$ cat src/rtl/multiplexor_7seg_pkg.sv
// Shared constants for the three-digit multiplexed 7-segment driver:
// active-low segment patterns, active-low anode patterns and scan states.
package multiplexor_7seg_pkg;

  // Segment order is {g,f,e,d,c,b,a}; a 0 lights the segment.
  localparam logic [6:0] SEG_0       = 7'h40;
  localparam logic [6:0] SEG_1       = 7'h79;
  localparam logic [6:0] SEG_2       = 7'h24;
  localparam logic [6:0] SEG_3       = 7'h30;
  localparam logic [6:0] SEG_4       = 7'h19;
  localparam logic [6:0] SEG_5       = 7'h12;
  localparam logic [6:0] SEG_6       = 7'h02;
  localparam logic [6:0] SEG_7       = 7'h78;
  localparam logic [6:0] SEG_8       = 7'h00;
  localparam logic [6:0] SEG_9       = 7'h10;
  localparam logic [6:0] SEG_GUION   = 7'h3F;
  localparam logic [6:0] SEG_APAGADO = 7'h7F;

  localparam logic [2:0] AN_U   = 3'b110;
  localparam logic [2:0] AN_D   = 3'b101;
  localparam logic [2:0] AN_C   = 3'b011;
  localparam logic [2:0] AN_OFF = 3'b111;

  typedef enum logic [1:0] {
    S_U = 2'd0,
    S_D = 2'd1,
    S_C = 2'd2
  } estado_t;

endpackage

$ cat src/rtl/multiplexor_7seg_decod.sv
// BCD nibble to active-low 7-segment pattern; nibbles 10..15 show a dash.
module decod_7seg
  import multiplexor_7seg_pkg::*;
(
  input  logic [3:0] nibble_i,
  output logic [6:0] seg_o
);

  always_comb begin
    seg_o = SEG_GUION;
    case (nibble_i)
      4'd0:    seg_o = SEG_0;
      4'd1:    seg_o = SEG_1;
      4'd2:    seg_o = SEG_2;
      4'd3:    seg_o = SEG_3;
      4'd4:    seg_o = SEG_4;
      4'd5:    seg_o = SEG_5;
      4'd6:    seg_o = SEG_6;
      4'd7:    seg_o = SEG_7;
      4'd8:    seg_o = SEG_8;
      4'd9:    seg_o = SEG_9;
      default: seg_o = SEG_GUION;
    endcase
  end

endmodule

$ cat src/rtl/multiplexor_7seg.sv
// Three-digit common-anode display scanner: latches BCD digits on load,
// cycles units/tens/hundreds every DIV clocks, with leading-zero blanking.
module multiplexor_7seg
  import multiplexor_7seg_pkg::*;
#(
  parameter int unsigned DIV = 50000
) (
  input  logic       clk,
  input  logic       rst,
  input  logic       load,
  input  logic [3:0] Centenas,
  input  logic [3:0] Decenas,
  input  logic [3:0] Unidades,
  input  logic       blank_ceros,
  output logic [6:0] seg,
  output logic [2:0] an
);

  // DIV=1 still needs a 1-bit counter so the compare stays well-formed.
  localparam int unsigned CW = (DIV > 1) ? $clog2(DIV) : 1;

  logic [3:0]    dig_c_q, dig_d_q, dig_u_q;
  logic [CW-1:0] cnt_q;
  estado_t       estado_q;
  logic [6:0]    seg_q, seg_d;
  logic [2:0]    an_q, an_d;

  logic          tc;
  estado_t       estado_d;
  logic [3:0]    digito_sel;
  logic [2:0]    an_sel;
  logic          apagar;
  logic [6:0]    seg_dec;

  assign tc = (cnt_q == CW'(DIV - 1));

  always_comb begin
    digito_sel = dig_u_q;
    an_sel     = AN_U;
    apagar     = 1'b0;
    estado_d   = S_U;
    case (estado_q)
      S_U: begin
        estado_d = S_D;
      end
      S_D: begin
        digito_sel = dig_d_q;
        an_sel     = AN_D;
        apagar     = blank_ceros && (dig_c_q == 4'd0) && (dig_d_q == 4'd0);
        estado_d   = S_C;
      end
      S_C: begin
        digito_sel = dig_c_q;
        an_sel     = AN_C;
        apagar     = blank_ceros && (dig_c_q == 4'd0);
        estado_d   = S_U;
      end
      default: begin
        estado_d = S_U;
      end
    endcase
  end

  decod_7seg u_decod (
    .nibble_i (digito_sel),
    .seg_o    (seg_dec)
  );

  assign seg_d = apagar ? SEG_APAGADO : seg_dec;
  assign an_d  = apagar ? AN_OFF : an_sel;

  // seg and an share one register stage so they switch on the same edge.
  always_ff @(posedge clk) begin
    if (rst) begin
      dig_c_q  <= 4'd0;
      dig_d_q  <= 4'd0;
      dig_u_q  <= 4'd0;
      cnt_q    <= '0;
      estado_q <= S_U;
      seg_q    <= SEG_APAGADO;
      an_q     <= AN_OFF;
    end else begin
      if (load) begin
        dig_c_q <= Centenas;
        dig_d_q <= Decenas;
        dig_u_q <= Unidades;
      end
      cnt_q <= tc ? '0 : cnt_q + 1'b1;
      if (tc) begin
        estado_q <= estado_d;
      end
      seg_q <= seg_d;
      an_q  <= an_d;
    end
  end

  assign seg = seg_q;
  assign an  = an_q;

endmodule

$ cat config.mk
export PLATFORM = asap7
export DESIGN_NAME = multiplexor_7seg
export DESIGN_NICKNAME = d
export VERILOG_FILES = /design/src/rtl/multiplexor_7seg_pkg.sv /design/src/rtl/multiplexor_7seg_decod.sv /design/src/rtl/multiplexor_7seg.sv
export SDC_FILE = /design/constraint.sdc
export NUM_CORES = 1
export LEC_CHECK = 0
export BUFFER_PORTS_ARGS = -buffer_cell BUFx2_ASAP7_75t_R
export CAP_MARGIN = 20
export CORE_MARGIN = 1
export CORE_UTILIZATION = 47
export CORNER = TC
export CTS_CLUSTER_DIAMETER = 20
export DETAILED_ROUTE_END_ITERATION = 10
export PLACE_DENSITY = 0.67
export SLEW_MARGIN = 10
export SYNTH_ARGS = -nofsm -noshare
export SYNTH_HDL_FRONTEND = slang
export SYNTH_SLANG_ARGS = --single-unit
$ cat constraint.sdc
# times in ps, capacitances in fF
create_clock -name clk -period 410 [get_ports clk]
set_input_delay 41 -clock clk [delete_from_list [all_inputs] [get_ports clk]]
set_output_delay 41 -clock clk [all_outputs]
set_load 1 [all_outputs]
; Word-level counts from Yosys, hierarchy flattened
; Memories as Yosys holds them, arrays and structs flattened. A register that Yosys moved wholly into a read port is not among the register bits.
; Index checks and enable logic that the tools add are counted.
; W data, S select, Z words.
[op_classes]
add_sub_neg = 1
reduce_logical = 7
mux = 4
n_eq_ne = 3
[ops]
columns = cell, count
row1 = $add A16 B1 Y16 const B, 1
row2 = $eq A16 B16 Y1 const B, 1
row3 = $logic_not A4 Y1, 2
row4 = $pmux W4 S2, 1
row5 = $pmux W3 S2, 1
row6 = $pmux W2 S2, 1
row7 = $reduce_or A2 Y1, 2
row8 = $eq A2 B1 Y1 const B, 1
row9 = $eq A2 B2 Y1 const B, 1
row10 = $logic_and A1 B1 Y1, 2
row11 = $logic_not A2 Y1, 1
row12 = $pmux W1 S2, 1
[totals]
elab_cells = 22
inputBits = 16
register_bits = 33
rom_bits = 112
memories = 1
output_inout_bits = 10
[mem_list]
columns = memory, depth, width, rd, rd_clocked_by_memory_dff, wr, line_no
row1 = (name not given), 16, 7, 1, 1, 0, multiplexor_7seg_decod.sv:11  ; case (nibble_i)

; Logic depth before layout (Yosys ltp)
; Gate-level depths: netlist of the first run.
[depth]
word_depth = 5
mapped_depth = 6
ltp_nobuf = 5

; Cells and area by module
; A second synthesis of the first run with hierarchy kept.
[hier_totals]
cells_unflattened = 215
area_unflattened_um2 = 27.673
[by_module_without_submodules]
columns = mod, cells_each, seq_area_each_um2, n_inst, area_each_um2
row1 = multiplexor_7seg, 192, 11.664, 1, 25.428
row2 = decod_7seg, 23, 0.000, 1, 2.245

; Least setup slack after synthesis of the first run
; Ideal clock, no wire load.
[synth_timing]
kind = reg2reg
startpoint = register cnt_q[0]
endpoint = register cnt_q[15]
path_slack_ps = 104.9
setup_ps = 15.0
t_required_ps = 395.0
t_arrival_ps = 290.1
n_path_buf = 0
path_stages_with_launch = 6
period_less_slack_ps = 305.1
cell_sequence = DFFHQNx1 -> OR5x1 -> OR5x1 -> OR5x1 -> XNOR2x1 -> AND2x4
[synth_between]
elab_chain_cells = 2
word_cells_on_any_way = 3
classes_between = add/sub (1) / eq/ne (1) / reduce/logical (1)
[synth_rtl]
columns = element, line_no
row1 = "start, declared", multiplexor_7seg.sv:23  ; logic [CW-1:0] cnt_q;
row2 = "start signal, assigned", multiplexor_7seg.sv:88  ; cnt_q <= tc ? '0 : cnt_q + 1'b1;
row3 = branches (longest 2 deep; another with $add A16 B1 Y16), --
; Several ways; the timed one is not identified.
; A chain may end at the register's enable or synchronous reset.

; Final worst setup path of the first run
; Same ends and word-level chain as after synthesis.

==> reports/metrics.cfg, run 1 <==
[outcome]
outcome = finished, final reports clean

[place]
gp_congestion = 0.540
port_buffers = 25
dp_hpwl_um = 322

[floorplan]
initial_core_util = 0.494
ioPinCount = 26
design.die.area_um2 = 97.7
num_rows = 28
core-area_um2 = 59.2
fp.dieW_um = 9.89
die_h_um = 9.89

[timing]
fin_skew_ps = 4.90
hold_violations = 0
slew_violations = 0
rsz0062_at_grt = false
tightest_slew_ps = 190
finalCritPeriodShare = 0.790
finalCriticalPeriod_ps = 324
setup_violations = 0
slew_headroom = 0.408
worst_hold_slack_ps = 10.9
fmax_ghz = 3.09
tns_ps = 0

[clock_tree]
cts_buffers = 5
path_clk_slew_ps = 39
cts_sinks = 40
tritoncts = done
clk-insertion-delay-late_ps = 54
root_buffer = BUFx2
cts_resized = 0
cts_hold_buf = 0
clk_path_buf_depth = 2
cts-htree-levels = 2
cts_setup_buffers = 0

[cells_and_area]
diodes = 0
fill_cells = 336
syn2layout_area_growth_pct = 12.9
drive_above_1_share = 0.333
multiInputGateArea_um2 = 16.1
final_cell_mix = DFFHQNx1, NAND2x1, BUFx2
ff_latch_area_um2 = 11.7
fin_nets = 252
final_common_cell = DFFHQNx1

[worst_setup_path]
critPathMaxStageDelay_ps = 77
critical_path_class = flip-flop to flip-flop
worstPathRequired_ps = 454
path_common_cell = OR5x1
slowest_stage = DFFHQNx1
crit_path_start_kind = flip-flop
cp_cell_sequence = OR5x1, OR5x1, OR5x1, XNOR2x1, AND2x4
worstPathMaxFanout = 6
critical_path_buf_inv_count = 0
endpoint_kind = flip-flop
cp_top_family = simple AND/OR/NAND/NOR gates
arrival_ps = 368

[logic_synthesis]
syn-cell-area_um2 = 29.2
synthDistinctLibCells = 27
synth_fp_nets = 227
yosysWarnings = 1
synthArstFlopShare = 0
ys_seq_elements = 40
synth_ff_type = DFFHQNx1
avgSynthCellArea_um2 = 0.139
yosysSeqAreaShare = 0.399
synth_cells = 211

[power]
vdd_ir_drop_max_uv = 1880
power_mw = 0.223
p_leak_nw = 26.1
p_per_area_mw_per_mm2 = 6740

[worst_hold_path]
worstHoldPathType = primary input to flip-flop

[global_routing]
overflow = 0
grt_use_total = 0.0577
grt_max_degree = 25
grt_pass1_wl_um = 743
grt_pass1_vias = 1731

[flow_run]
drv_cap = 0

[routing]
drt_wl_total_um = 427
routedWlPerCell_um = 1.46
viasPerCell = 6.30
antenna_left = 0
drt-pass1-iter-count = 3
dr.first_iter.drc_count = 55
vias = 1845
drc = 0

final timing paths:
kind	from	endpoint	slack (ps)	depth (start not counted)
worst max register to register	cnt_q[0]	cnt_q[15]	86	5
worst min register to register	cnt_q[4]	cnt_q[4]	68	2
worst max-delay path	cnt_q[0]	cnt_q[15]	86	5
worst min-delay path	Centenas[2]	dig_c_q[2]	11	2
report_power, final:
| group | internal, mW | total (mW) | switching (mW) |
|---|---|---|---|
| logic | 0.0162 | 0.0294 | 0.0131 |
| clock network | 0.0288 | 0.0687 | 0.0399 |
| registers | 0.120 | 0.125 | 0.00468 |
| total | 0.165 | 0.223 | 0.0577 |
kinds of logic after synthesis:
kind of cell,synth area share
compound gates,0.260
simple gates,0.274
flops,0.399
buf+inv,0.0499
xor+xnor,0.0170
flip-flops by register name, indices dropped and copies added, names as in the netlist:
signal    count
dig_c_q       4
estado_q      2
seg           7
dig_u_q       4
dig_d_q       4
cnt_q        16
an            3
synthesized netlist by cell type, types with 5 or more instances:
library cell  instances  area (µm²)
OAI21x1               5       0.583
AO211x2              10        2.33
OR3x1                 8       0.700
AO21x1                9       0.787
INVx1                17       0.744
OA211x2              12        1.40
AND4x1                5       0.510
AND2x2               12        1.05
OR4x1                 5       0.510
BUFx2                 9       0.656
DFFHQNx1             40        11.7
NAND2x1              30        2.62
AND3x1               16        1.40
AOI211x1              8        1.40
per-stage QoR:
step	cells	setup slack (ps)	instance area [µm²]	utilization
after global routing	293	80.0	33.0	0.558
after CTS	293	86.4	33.0	0.558
after floorplan	211	105	29.2	-
after global placement	285	93.4	32.2	0.544
final	293	86.0	33.0	0.558
after detailed placement	285	90.3	32.2	0.544
layout make-up:
class | count | share of cell area
clock buffers | 7 | 0.0208
flip-flops and latches | 40 | 0.353
inverters | 18 | 0.0243
well taps | 56 | 0.0495
clock inverters | 1 | 0.00353
multi-input cells | 144 | 0.488
repair buffers | 27 | 0.0605
per-layer routing:
metal  share of wire  global-route usage  wire length (µm)  up-vias
M7                 0                   0                 0        -
M6                 0                   0                 0        0
M5             0.028              0.0189                12        0
M4             0.077              0.0285                33       14
M3              0.43              0.0956               182       49
M2              0.46               0.142               198      982
M1                 -                   -                 -      800
Note: power is estimated with default switching activity, not from simulation.
==> inputs of run 2 (changes only) <==
- clock period: 410 -> 310 ps (I/O delays scaled with it)
==> reports/metrics.cfg, run 2 (synthesis results as in run 1) <==
[timing]
hold_violations = 0  ; unchanged
slew_headroom = 0.410  ; +0.00230
tightest_slew_ps = 189  ; -0.737 ps
worst_hold_slack_ps = 18.5  ; +7.63 ps
fin_skew_ps = 4.36  ; -0.534 ps
finalCriticalPeriod_ps = 291  ; -33.3 ps
finalCritPeriodShare = 0.938  ; +0.148
fmax_ghz = 3.44  ; +11%
setup_violations = 0  ; unchanged
slew_violations = 0  ; unchanged
setup_ws_ps = 19.2  ; -66.7 ps
rsz0062_at_grt = false
tns_ps = 0  ; unchanged

[cells_and_area]
regMostFlops = cnt_q
drive_above_1_share = 0.383  ; +0.0495
diodes = 0  ; unchanged
final_cell_mix = BUFx2, DFFHQNx1, NAND2x1
fin_nets = 271  ; +7.5%
largest_reg_flops = 16  ; unchanged
final_common_cell = BUFx2
syn2layout_area_growth_pct = 17.5
fill_cells = 329  ; -2.1%

[global_routing]
grt_max_degree = 25  ; unchanged
overflow = 0  ; unchanged
grt_use_total = 0.0577  ; about the same
grt_pass1_wl_um = 750  ; +0.94%
grt_pass1_vias = 1741  ; +0.58%

[clock_tree]
cts_resized = 0  ; unchanged
cts-htree-levels = 2  ; unchanged
root_buffer = BUFx2
clk-insertion-delay-late_ps = 54  ; about the same
cts_buffers = 5  ; unchanged
clk_path_buf_depth = 2  ; unchanged
cts_sinks = 40  ; unchanged
cts_setup_buffers = 0  ; unchanged
cts_hold_buf = 0  ; unchanged
path_clk_slew_ps = 39  ; about the same
tritoncts = done

[flow_run]
drv_cap = 0  ; unchanged

[floorplan]
ioPinCount = 26  ; unchanged
design.die.area_um2 = 97.7  ; unchanged
die_h_um = 9.89  ; unchanged
core-area_um2 = 59.2  ; unchanged
initial_core_util = 0.494  ; unchanged
num_rows = 28  ; unchanged
fp.dieW_um = 9.89  ; unchanged

[routing]
viasPerCell = 6.19  ; -1.7%
dr_wl_m4_um = 25  ; -24%
routedWlPerCell_um = 1.39  ; -4.8%
drt-pass1-iter-count = 2  ; -1
drt-m2-wl_um = 200  ; +1.0%
drt_wl_total_um = 433  ; +1.4%
drc = 0  ; unchanged
route.m3.wl_um = 195  ; +7.1%
dr.first_iter.drc_count = 33  ; -40%
vias = 1932  ; +4.7%
antenna_left = 0  ; unchanged

[worst_setup_path]
worstPathMaxFanout = 6  ; unchanged
path_common_cell = OR5x1
cp_cell_sequence = OR5x1, OR5x1, OR5x1, XNOR2x1, AND2x4
endpoint_kind = flip-flop
crit_path_start_kind = flip-flop
critPathMaxStageDelay_ps = 65  ; -11 ps
critical_path_class = flip-flop to flip-flop
worstPathRequired_ps = 354  ; -99 ps
arrival_ps = 335  ; -33 ps
slowest_stage = OR5x1

[place]
gp_congestion = 0.536  ; -0.57%
dp_hpwl_um = 325  ; +1.1%
preCtsSetupSlack_ps = 22.8  ; -67.5 ps
port_buffers = 25  ; unchanged

[power]
vdd_ir_drop_max_uv = 1890  ; +0.11%
p_per_area_mw_per_mm2 = 8330  ; +24%
p_leak_nw = 27.9  ; +7.0%

[outcome]
outcome = finished, final reports clean

[worst_hold_path]
worstHoldPathType = primary input to flip-flop

[run 2: worst paths after layout]
kind               start    endpoint  slack [ps]  cells past startpoint
max             cnt_q[4]   cnt_q[15]          19                      5
min          Unidades[2]  dig_u_q[2]          19                      3
max reg2reg     cnt_q[4]   cnt_q[15]          19                      5
min reg2reg     cnt_q[4]    cnt_q[4]          66                      2
[run 2: where the power goes]
group          internal [mW]  switching, mW  total (mW)
Combinational         0.0244         0.0191      0.0436
Sequential             0.159        0.00535       0.164
Clock                 0.0258         0.0529      0.0787
Total                  0.209         0.0774       0.286
[run 2: layout make-up]
class	count	area, µm²	area share
clock inverters	2	0.175	0.00509
inverters	18	0.802	0.0233
repair buffers	46	3.48	0.101
well taps	56	1.63	0.0475
flip-flops and latches	40	11.7	0.340
clock buffers	6	0.481	0.0140
multi-input cells	144	16.1	0.469
[run 2: worst max-delay path, delay by kind of cell, from the launching register on]
family	cells	cell delay [ps]
xor gates and xnor gates	1	17
DFF	1	65
and+or+nand+nor	4	198
[run 2: per-layer routing]
layer  vias up  global-route usage  share of wire
M6           0                   0              0
M1         839                   -              -
M5           0              0.0194          0.028
M2        1025               0.140           0.46
M7           -                   0              0
M3          53              0.0985           0.45
M4          15              0.0260          0.058
[run 2: metrics by stage]
step	power [mW]	instances	util	cell area (µm²)
global route	0.295	312	0.580	34.4
floorplan	0.202	211	-	29.2
global placement	0.212	292	0.554	32.8
finish	0.286	312	0.580	34.4
detailed placement	0.212	292	0.554	32.8
CTS	0.286	300	0.566	33.5
==> inputs of run 3 (changes only) <==
- BUFFER_PORTS_ARGS: -buffer_cell BUFx2_ASAP7_75t_R -> default
- CORE_ASPECT_RATIO: default -> 0.5
- DONT_BUFFER_PORTS: default -> 1
- PLACE_DENSITY: 0.67 -> 0.63
==> reports/metrics.cfg, run 3 (synthesis results as in run 1) <==
[worst_setup_path]
critPathMaxStageDelay_ps = 66  ; about the same
arrival_ps = 333  ; -2 ps
worstPathRequired_ps = 356  ; +2 ps
crit_path_start_kind = flip-flop
path_common_cell = OR5x1
cp_cell_sequence = OR5x1, OR5x1, OR5x1, XNOR2x1, AND2x4
cp_top_family = simple AND/OR/NAND/NOR gates
critical_path_buf_inv_count = 0  ; unchanged
endpoint_kind = flip-flop
worstPathMaxFanout = 6  ; unchanged
critical_path_class = flip-flop to flip-flop
slowest_stage = OR5x1

[clock_tree]
cts_resized = 0  ; unchanged
clk_path_buf_depth = 2  ; unchanged
cts-htree-levels = 2  ; unchanged
tritoncts = done
root_buffer = BUFx4
cts_setup_buffers = 0  ; unchanged
cts_sinks = 40  ; unchanged
path_clk_slew_ps = 24  ; -15 ps
clk-insertion-delay-late_ps = 56  ; +2 ps
cts_buffers = 5  ; unchanged
cts_hold_buf = 12  ; +12

[floorplan]
ioPinCount = 26  ; unchanged
initial_core_util = 0.487  ; -0.00719
die_h_um = 7.58  ; -23%
fp.dieW_um = 13.2  ; +33%
num_rows = 20  ; -29%
core-area_um2 = 60.1  ; +1.5%
design.die.area_um2 = 99.7  ; +2.0%

[global_routing]
grt_max_degree = 25  ; unchanged
overflow = 0  ; unchanged
grt_pass1_wl_um = 742  ; -1.1%
grt_use_total = 0.0569  ; -0.000795
grt_pass1_vias = 1783  ; +2.4%

[power]
vdd_ir_drop_max_uv = 6030  ; +220%
p_leak_nw = 26.4  ; -5.6%
p_per_area_mw_per_mm2 = 9280  ; +11%
power_mw = 0.299  ; +4.6%

[timing]
finalCriticalPeriod_ps = 287  ; -3.49 ps
setup_violations = 0  ; unchanged
slew_violations = 0  ; unchanged
fmax_ghz = 3.48  ; +1.2%
rsz0062_at_grt = false
slew_headroom = 0.406  ; -0.00423
fin_skew_ps = 2.90  ; -1.47 ps
tns_ps = 0  ; unchanged
hold_violations = 0  ; unchanged
tightest_slew_ps = 190  ; +1.35 ps
finalCritPeriodShare = 0.927  ; -0.0113

[outcome]
outcome = finished, final reports clean

[flow_run]
drv_cap = 0  ; unchanged

[cells_and_area]
ff_latch_area_um2 = 11.7  ; unchanged
multiInputGateArea_um2 = 16.1  ; unchanged
drive_above_1_share = 0.316  ; -0.0668
fill_cells = 322  ; -2.1%
fin_nets = 246  ; -9.2%
final_common_cell = DFFHQNx1
largest_reg_flops = 16  ; unchanged
diodes = 0  ; unchanged
final_cell_mix = DFFHQNx1, NAND2x1, INVx1
syn2layout_area_growth_pct = 10.4
regMostFlops = cnt_q

[routing]
dr.first_iter.drc_count = 70  ; +110%
drc = 0  ; unchanged
drt_wl_total_um = 436  ; +0.69%
antenna_left = 0  ; unchanged
viasPerCell = 6.82  ; +10%
drt-pass1-iter-count = 2  ; unchanged
vias = 1849  ; -4.3%
routedWlPerCell_um = 1.61  ; +16%

[place]
gp_congestion = 0.500  ; -6.7%
port_buffers = 0  ; -100%
dp_hpwl_um = 331  ; +1.8%

[worst_hold_path]
worstHoldPathType = primary input to flip-flop

[run 3: routing by layer]
metal | up-vias | wire [µm] | GRT usage
M7 | - | 0 | 0
M5 | 0 | 21 | 0.0271
M1 | 788 | - | -
M6 | 0 | 0 | 0
M4 | 26 | 20 | 0.0235
M3 | 60 | 199 | 0.104
M2 | 975 | 195 | 0.126
[run 3: path summary, 6_finish.rpt]
check | startpoint | endpoint | depth (start not counted) | slack [ps]
max | cnt_q[4] | cnt_q[15] | 5 | 23
min | Decenas[2] | dig_d_q[2] | 2 | 3
max reg2reg | cnt_q[4] | cnt_q[15] | 5 | 23
min reg2reg | cnt_q[4] | cnt_q[4] | 2 | 68
[run 3: power breakdown]
part | total (mW) | switching [mW] | leakage (nW) | internal [mW]
registers | 0.164 | 0.00537 | 8.92 | 0.159
clock network | 0.0975 | 0.0504 | 1.05 | 0.0471
logic | 0.0374 | 0.0176 | 16.4 | 0.0198
[run 3: cell type report]
type,count,area share
Timing Repair Buffer,21,0.0515
Tap cell,40,0.0362
Inverter,18,0.0249
Clock buffer,7,0.0244
Multi-Input combinational cell,144,0.499
Sequential cell,40,0.362
Clock inverter,1,0.00226
[run 3: through the flow]
step	setup slack, ps	util	hold slack (ps)	instances	area [µm²]
floorplan	4.94	-	49.7	211	29.2
global placement	23.9	0.508	50.2	251	30.5
detailed placement	22.8	0.508	50.4	251	30.5
CTS	23.0	0.537	1.75	271	32.3
global route	14.4	0.537	0.135	271	32.3
finish	22.7	0.537	3.20	271	32.3
